--- config.mk ---
export PLATFORM = asap7
export DESIGN_NAME = reset_sequencer
export DESIGN_NICKNAME = d
export VERILOG_FILES = /design/src/rtl/reset_sequencer.sv
export SDC_FILE = /design/constraint.sdc
export NUM_CORES = 1
export LEC_CHECK = 0
export BUFFER_PORTS_ARGS = -buffer_cell BUFx4_ASAP7_75t_R
export CAP_MARGIN = 20
export CORE_ASPECT_RATIO = 0.8
export CORE_MARGIN = 0.75
export CORE_UTILIZATION = 53
export CORNER = BC
export DETAILED_ROUTE_END_ITERATION = 8
export GPL_TIMING_DRIVEN = 0
export PLACE_DENSITY = 0.77
export SYNTH_ARGS = -nofsm -noshare
export SYNTH_HDL_FRONTEND = slang
export SYNTH_SLANG_ARGS = --single-unit
--- constraint.sdc ---
# times in ps, capacitances in fF
create_clock -name clock -period 180 [get_ports clock]
set_input_delay 18 -clock clock [delete_from_list [all_inputs] [get_ports clock]]
set_output_delay 18 -clock clock [all_outputs]
set_load 0.5 [all_outputs]
--- src/rtl/reset_sequencer.sv ---
// Power-on reset sequencer: synchronizes and debounces PLL lock, then releases the
// core reset and, STAGE_GAP cycles later, the peripheral reset.
module reset_sequencer #(
    parameter int unsigned SYNC_STAGES    = 2,
    parameter int unsigned DEBOUNCE       = 8,
    parameter int unsigned STRETCH_CYCLES = 1024,
    parameter int unsigned STAGE_GAP      = 16
) (
    input  logic       clock,
    input  logic       reset,
    input  logic       pll_locked,
    input  logic       soft_reset_req,
    output logic       core_reset,
    output logic       periph_reset,
    output logic       ready,
    output logic [1:0] state,
    output logic [7:0] lock_loss_count
);

    localparam int unsigned MaxA     = (STRETCH_CYCLES > STAGE_GAP) ? STRETCH_CYCLES : STAGE_GAP;
    localparam int unsigned MaxCount = (MaxA > DEBOUNCE) ? MaxA : DEBOUNCE;
    localparam int unsigned CntW     = $clog2(MaxCount + 1);

    typedef enum logic [1:0] {
        StWaitLock = 2'd0,
        StStretch  = 2'd1,
        StStage    = 2'd2,
        StRun      = 2'd3
    } state_e;

    state_e                 state_q, state_d;
    logic [SYNC_STAGES-1:0] sync_q, sync_d;
    logic [CntW-1:0]        deb_q, deb_d;
    logic [CntW-1:0]        cnt_q, cnt_d;
    logic [7:0]             loss_q, loss_d;
    logic                   locked_s;

    assign sync_d   = {sync_q[SYNC_STAGES-2:0], pll_locked};
    assign locked_s = sync_q[SYNC_STAGES-1];

    always_ff @(posedge clock) begin
        if (reset) begin
            state_q <= StWaitLock;
            sync_q  <= '0;
            deb_q   <= '0;
            cnt_q   <= '0;
            loss_q  <= '0;
        end else begin
            state_q <= state_d;
            sync_q  <= sync_d;
            deb_q   <= deb_d;
            cnt_q   <= cnt_d;
            loss_q  <= loss_d;
        end
    end

    always_comb begin
        state_d = state_q;
        deb_d   = '0;
        cnt_d   = '0;
        loss_d  = loss_q;
        unique case (state_q)
            StWaitLock: begin
                if (locked_s) begin
                    if (deb_q == CntW'(DEBOUNCE - 1)) begin
                        state_d = StStretch;
                    end else begin
                        deb_d = deb_q + CntW'(1);
                    end
                end
            end
            StStretch: begin
                if (cnt_q == CntW'(STRETCH_CYCLES - 1)) begin
                    state_d = StStage;
                end else begin
                    cnt_d = cnt_q + CntW'(1);
                end
            end
            StStage: begin
                if (cnt_q == CntW'(STAGE_GAP - 1)) begin
                    state_d = StRun;
                end else begin
                    cnt_d = cnt_q + CntW'(1);
                end
            end
            StRun: state_d = StRun;
        endcase

        // Lock loss outranks a software request arriving in the same cycle.
        if (state_q != StWaitLock) begin
            if (!locked_s) begin
                state_d = StWaitLock;
                cnt_d   = '0;
                if (loss_q != 8'hFF) begin
                    loss_d = loss_q + 8'd1;
                end
            end else if (soft_reset_req) begin
                state_d = StStretch;
                cnt_d   = '0;
            end
        end
    end

    always_comb begin
        core_reset   = 1'b1;
        periph_reset = 1'b1;
        ready        = 1'b0;
        unique case (state_q)
            StWaitLock, StStretch: begin
                core_reset   = 1'b1;
                periph_reset = 1'b1;
            end
            StStage: begin
                core_reset   = 1'b0;
                periph_reset = 1'b1;
            end
            StRun: begin
                core_reset   = 1'b0;
                periph_reset = 1'b0;
                ready        = 1'b1;
            end
        endcase
    end

    assign state           = state_q;
    assign lock_loss_count = loss_q;

endmodule

Word level (Yosys, flattened, before mapping)
Index checks and enable logic that the tools add are counted.
{"block": "totals", "ff_bits": 34, "output_inout_bits": 13}
{"block": "op_classes", "add_sub_neg": 3, "eq_ne": 7, "mux": 17, "bitwise_logic": 2, "n_reduce_logical": 7}
{"op": "$mux 11", "n": 5}
{"op": "$add 11x1->11 const B", "n": 2}
{"op": "$pmux 11 s2", "n": 1}
{"op": "$mux 2", "n": 7}
{"op": "$eq 11x10->1 const B", "n": 1}
{"op": "$eq 11x3->1 const B", "n": 1}
{"op": "$eq 11x4->1 const B", "n": 1}
{"op": "$add 8x1->8 const B", "n": 1}
{"op": "$ne 8x8->1 const B", "n": 1}
{"op": "$pmux 2 s4", "n": 1}
{"op": "$eq 2x2->1 const B", "n": 2}
{"op": "$pmux 1 s2", "n": 2}
{"op": "$reduce_or 2->1", "n": 2}
{"op": "$reduce_or 4->1", "n": 1}
{"op": "$reduce_and 3->1", "n": 1}
{"op": "$reduce_or 3->1", "n": 1}
{"op": "$eq 2x1->1 const B", "n": 1}
{"op": "$logic_not 2->1", "n": 1}
{"op": "$not 1->1", "n": 2}
{"op": "$reduce_bool 2->1", "n": 1}
{"op": "$mux 1", "n": 1}

Depth between registers and ports, before layout
Gate-level depths: netlist (run 1).
{"block": "logic_depth", "depth_word": 7, "mapped_depth": 5, "ltp_nobuf": 4}

Worst setup path before layout (run 1)
Ideal clock, no wire load.
{"block": "synth_path", "kind": "reg-to-reg", "start": "reg cnt_q[0]", "end": "reg cnt_q[2]", "setup_time_ps": 6.5, "arrival_time_ps": 181.6, "required_time_ps": 173.5, "slack_ps": -8.1, "path_stages_with_launch": 6, "synth_period_minus_slack_ps": 188.1, "path_cell_list": "DFFHQNx1 OR5x1 BUFx3 OR5x1 AO22x2 AND4x2"}
{"block": "synth_between", "elab_chain_cells": 6, "elab_cells_between_ends": 9}
{"item": "from (decl)", "line_no": "34", "rtl": "logic [CntW-1:0] cnt_q, cnt_d;"}
{"item": "from (signal assigned)", "line_no": "52", "rtl": "cnt_q <= cnt_d;"}
{"item": "$add 11x1->11 (tied with other cells)", "line_no": "76, 83"}
{"item": "$mux 11, on equally long branches", "line_no": "80, 73"}
{"item": "$pmux 11 s2 *", "line_no": "62", "rtl": "unique case (state_q)"}
{"item": "$mux 11", "line_no": "97", "rtl": "end else if (soft_reset_req) begin"}
{"item": "$mux 11", "line_no": "91", "rtl": "if (!locked_s) begin"}
{"item": "$mux 11 *", "line_no": "90", "rtl": "if (state_q != StWaitLock) begin"}
Every way passes the cells marked *; elsewhere a longest branch is shown, timed or not.
A chain may end at the register's enable or synchronous reset.

Worst setup path after layout (run 1)
{"block": "layout_path", "start": "reg cnt_q[0]", "end": "reg cnt_q[7]"}
Same word-level chain as after synthesis.

==> flow_summary.yaml, run 1 <==
sta:
  worst_pin_slew_ps: 50.0
  setup_ws_ps: 1.56
  max_freq_mhz: 5600
  slew_headroom: 0.844
  clock_skew_ps: 3.20
  slew_viol_final: 0
  rsz0062_at_grt: "true"
  setup_violations: 0
  period_share: 0.991
  hold_viol: 0
  worst_hold_slack_ps: 3.19
  min_period_ps: 178
clock_network:
  cts_root_buf: "BUFx2"
  cts.sink_count: 34
  cts_made_buffers: 5
  clock_latency_ps: 39
  clk_pin_slew_worst_paths_ps: 25
  cts_tree: "done"
  cts_max_level: 2
  clock_path_buffers: 2
global_routing:
  grt_overflow: 0
  grt_pass1_vias: 1588
  grt_pass1_wl_um: 687
  grt_use_total: 0.0791
  grt_start_max_net_pins: 12
worst_hold_path:
  holdPathEnd: "lock_loss_count[7]"
  min_path_type: "input pin to register"
  hold_depth: 3
  hp-start: "reset"
setup_path:
  ff2ff_setup_slack_ps: 2
  start_kind: "register"
  crit_start: "cnt_q[0]"
  cp-end-kind: "register"
  crit_fanout: 6
  r2r_cells: 5
  path_class: "register to register"
  r2r_start: "cnt_q[0]"
  cp.arrival_ps: 217
  rr_endpoint: "cnt_q[7]"
  cp.required_ps: 218
job:
  drv_cap: 0
layout:
  n_antenna_cell: 0
  fin_nets: 218
  fillers: 207
  stdcell_area_sq_um: 28.8
  drive_gt1_frac: 0.377
  regArea_sq_um: 9.93
  multi_input_area_sq_um: 12.4
  syn_to_final_growth_pct: 22.8
  utilization: 0.686
placement:
  hpwl_um: 285
  placed_area_sq_um: 26.2
  globalplace.congestion: 0.562
  pre_cts_slack_ps: -12.4
  io_buffer_count: 15
route:
  m4WireLength_um: 34
  wl_m3_um: 189
  vias_per_cell: 6.70
  finalWirelength_um: 405
  drt_iter0_drc: 28
  drc_errors: 0
  antenna_left: 0
  wl_m2_um: 171
  via_count: 1723
  dr.pass1.iters: 2
  avgRoutedWirePerCell_um: 1.58
die:
  die_h_um: 7.45
  std_cell_rows: 21
  die_w_um: 8.93
  core_area_sq_um: 41.9
  die_area_sq_um: 66.5
  pin_count: 17
  start_util: 0.559
status:
  status: "finished clean"
pwr:
  power_density_nw_per_um2: 18000
  power_mw: 0.517
  p_leak_nw: 19.8
  ir_drop_mv: 6.26
synthesis:
  yosys.area.top_type_share: 0.423
  ys_seq_area_frac: 0.423
  avgSynthCellArea_sq_um: 0.134
  syn_nets: 179
  postSynthCellCount: 175
  ys_seq_elements: 34
  synthDistinctLibCells: 29
  syn_area_sq_um: 23.4
  synth_area_leaders: "DFFHQNx1 (42%), OR4x1 (6.1%), NAND2x1 (5.6%), AND3x1 (4.9%), AND2x2 (3.4%)"
  yosys_warnings: 1
  yosysTopAreaCell: "DFFHQNx1"
-- cell usage in the layout, fill, tap and decap left out, types with 2 or more instances in the layout --
master,count
BUFx3,13
AND3x1,13
BUFx6f,2
AND4x1,6
NAND2x1,15
DFFHQNx1,33
BUFx4,15
NAND3x1,2
INVx1,18
AO21x1,4
AOI21x1,3
OA21x2,2
OR3x1,8
OR2x2,5
XOR2x2,4
BUFx2,13
NOR3x1,3
OR5x1,4
OAI21x1,3
AND2x2,9
AND3x2,4
OR4x1,14
OA211x2,2
NOR2x1,4
AND4x2,5
-- worst max-delay path: stages, from the launching register on --
cell      delay [ps]
DFFHQNx2          47
OR5x1             28
BUFx3             18
OR5x1             40
AO22x2            29
AND4x2            15
-- power breakdown --
| group | internal, mW | total (mW) | switching (mW) | leakage, nW |
|---|---|---|---|---|
| logic | 0.00464 | 0.0106 | 0.00592 | 13.4 |
| registers | 0.283 | 0.284 | 0.000790 | 5.65 |
| clock network | 0.121 | 0.223 | 0.102 | 0.766 |
| total | 0.409 | 0.517 | 0.108 | 19.8 |
-- cells in the mapped netlist (all sizes together) --
master	n
AND3	17
OA211	2
INV	18
BUF	6
DFFHQN	34
NAND3	2
AO21	5
AOI211	1
AO31	1
OR3	8
OR2	5
AND4	11
XOR2	4
XNOR2	1
NOR2	4
AND5	1
NAND2	15
NOR3	3
OR5	4
OR4	14
OA21	2
OAI21	3
AOI221	1
AOI21	3
AND2	9
AO22	1
-- per-stage QoR --
step,TNS (ps),std cells
floorplan,-15.1,175
global placement,-89.9,232
detailed placement,-103,232
CTS,-0.114,248
global route,-8.09,257
finish,0,257
-- area by class of cell --
type | instances | area share
Clock inverter | 1 | 0.00253
Sequential cell | 34 | 0.345
Multi-Input combinational cell | 118 | 0.432
Tap cell | 42 | 0.0426
Timing Repair Buffer | 31 | 0.105
Buffer | 6 | 0.0157
Inverter | 18 | 0.0274
Clock buffer | 7 | 0.0304
-- layer usage --
layer | part of all wire | up-vias | GRT usage
M4 | 0.084 | 18 | 0.0346
M2 | 0.42 | 908 | 0.189
M7 | 0 | - | 0
M3 | 0.47 | 95 | 0.144
M5 | 0.022 | 0 | 0.0218
M6 | 0 | 0 | 0
M1 | - | 702 | -
-- worst max-delay path by stage --
stage / end / slack, ps / cells after the start
3_3_place_gp: cnt_q[2] / -11 / 5
5_1_grt: state[0] / -3 / 5
4_1_cts: cnt_q[7] / -0.1 / 5
3_5_place_dp: cnt_q[2] / -12 / 5
6_report: cnt_q[7] / 2 / 5
2_1_floorplan: cnt_q[2] / -2 / 5
-- logic make-up (layout without fill, tap and decap cells) --
group | count (synthesis) | after routing | share of synthesized area
xor+xnor | 5 | 5 | 0.0342
compound gates | 19 | 20 | 0.0996
buf+inv | 24 | 63 | 0.0529
simple gates | 93 | 93 | 0.390
flops | 34 | 34 | 0.423
-- what timing repair did --
| action | in CTS | in global routing |
|---|---|---|
| setup endpoints to repair | 9 | 10 |
| resized for setup | 1 | 2 |
| hold buffers | 2 | 0 |
| pin swaps | 3 | 7 |
| setup buffers | 5 | 9 |
| cloned | 1 | 0 |
| hold endpoints to repair | 4 | 0 |
-- sequential cells by signal, indices dropped and copies added, names as in the netlist --
signal / count
state: 2
deb_q: 11
lock_loss_count: 8
cnt_q: 11
sync_q: 2
Note: power is estimated with default switching activity, not from simulation.
==> run 2, diff against run 1 <==
--- a/config.mk
+++ b/config.mk
@@ -5,6 +5,7 @@
 export SDC_FILE = /design/constraint.sdc
 export NUM_CORES = 1
 export LEC_CHECK = 0
+export ABC_AREA = 1
 export BUFFER_PORTS_ARGS = -buffer_cell BUFx4_ASAP7_75t_R
 export CAP_MARGIN = 20
 export CORE_ASPECT_RATIO = 0.8
==> run 2 against run 1 <==
Sequential power about the same. Worst hold slack improved by 4.4 ps. Total power fell by 8.7%. Setup slack better by 2.9 ps. Maximum frequency grew 1.7%. Global-route usage down 0.94 points. Routed wire length shrank 7.7%. Sequential share of layout area down 3.4 points. Critical endpoint unchanged. Clock skew shrank 0.27 ps. Cell count up 14%. Largest cell class unchanged. Register-to-register slack improved by 3 ps. Clock power decreased by 23%.
==> flow_summary.yaml, run 2 <==
die:
  std_cell_rows: 23
  pin_count: 17
  start_util: 0.541
  die_h_um: 7.82
  die_area_sq_um: 73.6
  die_w_um: 9.40
  core_area_sq_um: 49.0
layout:
  fin_nets: 251
  syn_to_final_growth_pct: 20.6
  drive_gt1_frac: 0.319
  final_common_cell: "NOR2x1"
  n_antenna_cell: 0
  layout_common_cells: "NOR2x1 (35), DFFHQNx1 (32), INVx1 (27)"
route:
  via_count: 1714
  antenna_left: 0
  drc_errors: 0
  finalWirelength_um: 374
  avgRoutedWirePerCell_um: 1.27
  dr.pass1.iters: 2
  drt_iter0_drc: 8
  vias_per_cell: 5.83
synthesis:
  synth_ff_type: "DFFHQNx1"
  ys_seq_area_frac: 0.374
  synth.most_common_cell: "NOR2x1"
  synth_async_sr_flop_share: 0
  syn_nets: 215
  yosysTopAreaCell: "DFFHQNx1"
  synth_area_leaders: "DFFHQNx1 (37%), NOR2x1 (12%), NAND2x1 (7.6%), OAI21x1 (6.2%), AOI21x1 (5.7%)"
  synthDistinctLibCells: 22
  yosys_warnings: 1
  avgSynthCellArea_sq_um: 0.126
  syn_area_sq_um: 26.5
  ys_seq_elements: 34
  postSynthCellCount: 211
  yosys.area.top_type_share: 0.374
  synth_commonest_cells: "NOR2x1 (37), DFFHQNx1 (34), INVx1 (29)"
sta:
  max_freq_mhz: 5700
  clock_skew_ps: 2.92
  slew_viol_final: 0
  min_period_ps: 176
  rsz0062_at_grt: "true"
  setup_violations: 0
  worst_hold_slack_ps: 7.63
  hold_viol: 0
  worst_pin_slew_ps: 47.6
  slew_headroom: 0.851
  period_share: 0.975
pwr:
  clkPwrFrac: 0.364
  p_leak_nw: 20.8
  swShare: 0.223
  ir_drop_mv: 5.70
  internal_power_mw: 0.367
  power_density_nw_per_um2: 14800
  power_mw: 0.472
  combinationalPowerShare: 0.035
  seqPwrFrac: 0.602
  power_switching_mw: 0.105
worst_hold_path:
  min_path_type: "input pin to register"
placement:
  hpwl_um: 288
  globalplace.congestion: 0.530
  io_buffer_count: 16
global_routing:
  grt_start_max_net_pins: 11
  grt_use_m2: 0.155
  use_m4: 0.0240
  busiest_layer: "M2"
  grt_use_total: 0.0697
  use_m3: 0.134
  grt_overflow: 0
  grt_pass1_vias: 1631
  grt_pass1_wl_um: 648
job:
  drv_cap: 0
clock_network:
  cts_made_buffers: 5
  clk_pin_slew_worst_paths_ps: 22
  cts_tree: "done"
  cts.sink_count: 34
  clock_path_buffers: 2
  clock_latency_ps: 37
  cts_root_buf: "BUFx2"
  cts_max_level: 2
setup_path:
  path_class: "register to register"
  crit_fanout: 8
  cp-end-kind: "register"
  start_kind: "register"
  cp.arrival_ps: 213
  cp.required_ps: 217
status:
  status: "finished clean"
## run 2: cell type report
type | count | area, sq um
tap | 46 | 1.34
timing repair buffer | 29 | 2.81
buffer | 4 | 0.379
clock buffer | 8 | 0.714
fill | 261 | 17.0
multi-input combinational | 144 | 15.5
sequential | 34 | 9.94
inverter | 29 | 1.30
## run 2: what timing repair did
| action | in CTS | in global routing |
|---|---|---|
| setup endpoints to repair | 14 | 21 |
| gates resized for setup | 3 | 6 |
| pin swaps | 2 | 6 |
| hold buffers | 1 | 0 |
| gates cloned | 0 | 0 |
| hold endpoints to repair | 1 | 0 |
| setup buffers | 1 | 11 |
## run 2: cell families (layout without fill, tap and decap cells)
| group | after synthesis | count (layout) | synth area share |
|---|---|---|---|
| xor gates and xnor gates | 6 | 6 | 0.0363 |
| AOI/OAI and AO/OA | 40 | 40 | 0.168 |
| DFF | 34 | 34 | 0.374 |
| buffers and inverters | 33 | 70 | 0.0616 |
| and+or+nand+nor | 98 | 98 | 0.359 |
## run 2: power by group through the flow
| stage | Sequential [mW] | Combinational, mW | Clock, mW |
|---|---|---|---|
| 5_1_grt | 0.284 | 0.0173 | 0.185 |
| 4_1_cts | 0.284 | 0.0161 | 0.174 |
| 2_1_floorplan | 0.296 | 0.0115 | 0 |
| 3_3_place_gp | 0.296 | 0.0155 | 0 |
| 3_5_place_dp | 0.296 | 0.0157 | 0 |
| 6_report | 0.284 | 0.0163 | 0.172 |
## run 2: metrics by stage
stage | instance area [sq um] | setup TNS (ps) | cells | setup slack, ps | util
2_1_floorplan | 26.7 | -49.7 | 211 | -6.72 | -
3_3_place_gp | 29.6 | -177 | 273 | -17.3 | 0.605
3_5_place_dp | 29.6 | -186 | 273 | -17.8 | 0.605
4_1_cts | 30.8 | 0 | 283 | 0.779 | 0.629
5_1_grt | 32.0 | -1.06 | 294 | -1.06 | 0.653
6_report | 32.0 | 0 | 294 | 4.48 | 0.653
## run 2: final timing paths
kind | from | to | slack [ps] | cells past startpoint
worst max-delay path | cnt_q[0] | cnt_q[7] | 4 | 8
worst min-delay path | pll_locked | sync_q[0] | 8 | 3
worst max register to register | cnt_q[0] | cnt_q[7] | 4 | 8
worst min register to register | sync_q[0] | sync_q[1] | 34 | 1
## run 2: routing by layer
metal  share of wire  wire (um)
M2              0.45        170
M5             0.037         14
M3              0.46        173
M7                 0          0
M4             0.043         16
M6                 0          0
## run 2: critical path, stage by stage (launching register included)
cell and delay, ps:
DFFHQNx2 52, NOR2x2 13, AND3x4 23, AND3x1 20
BUFx6f 15, AOI21x1 10, OAI21x1 12, BUFx6f 18
NOR2x1 8
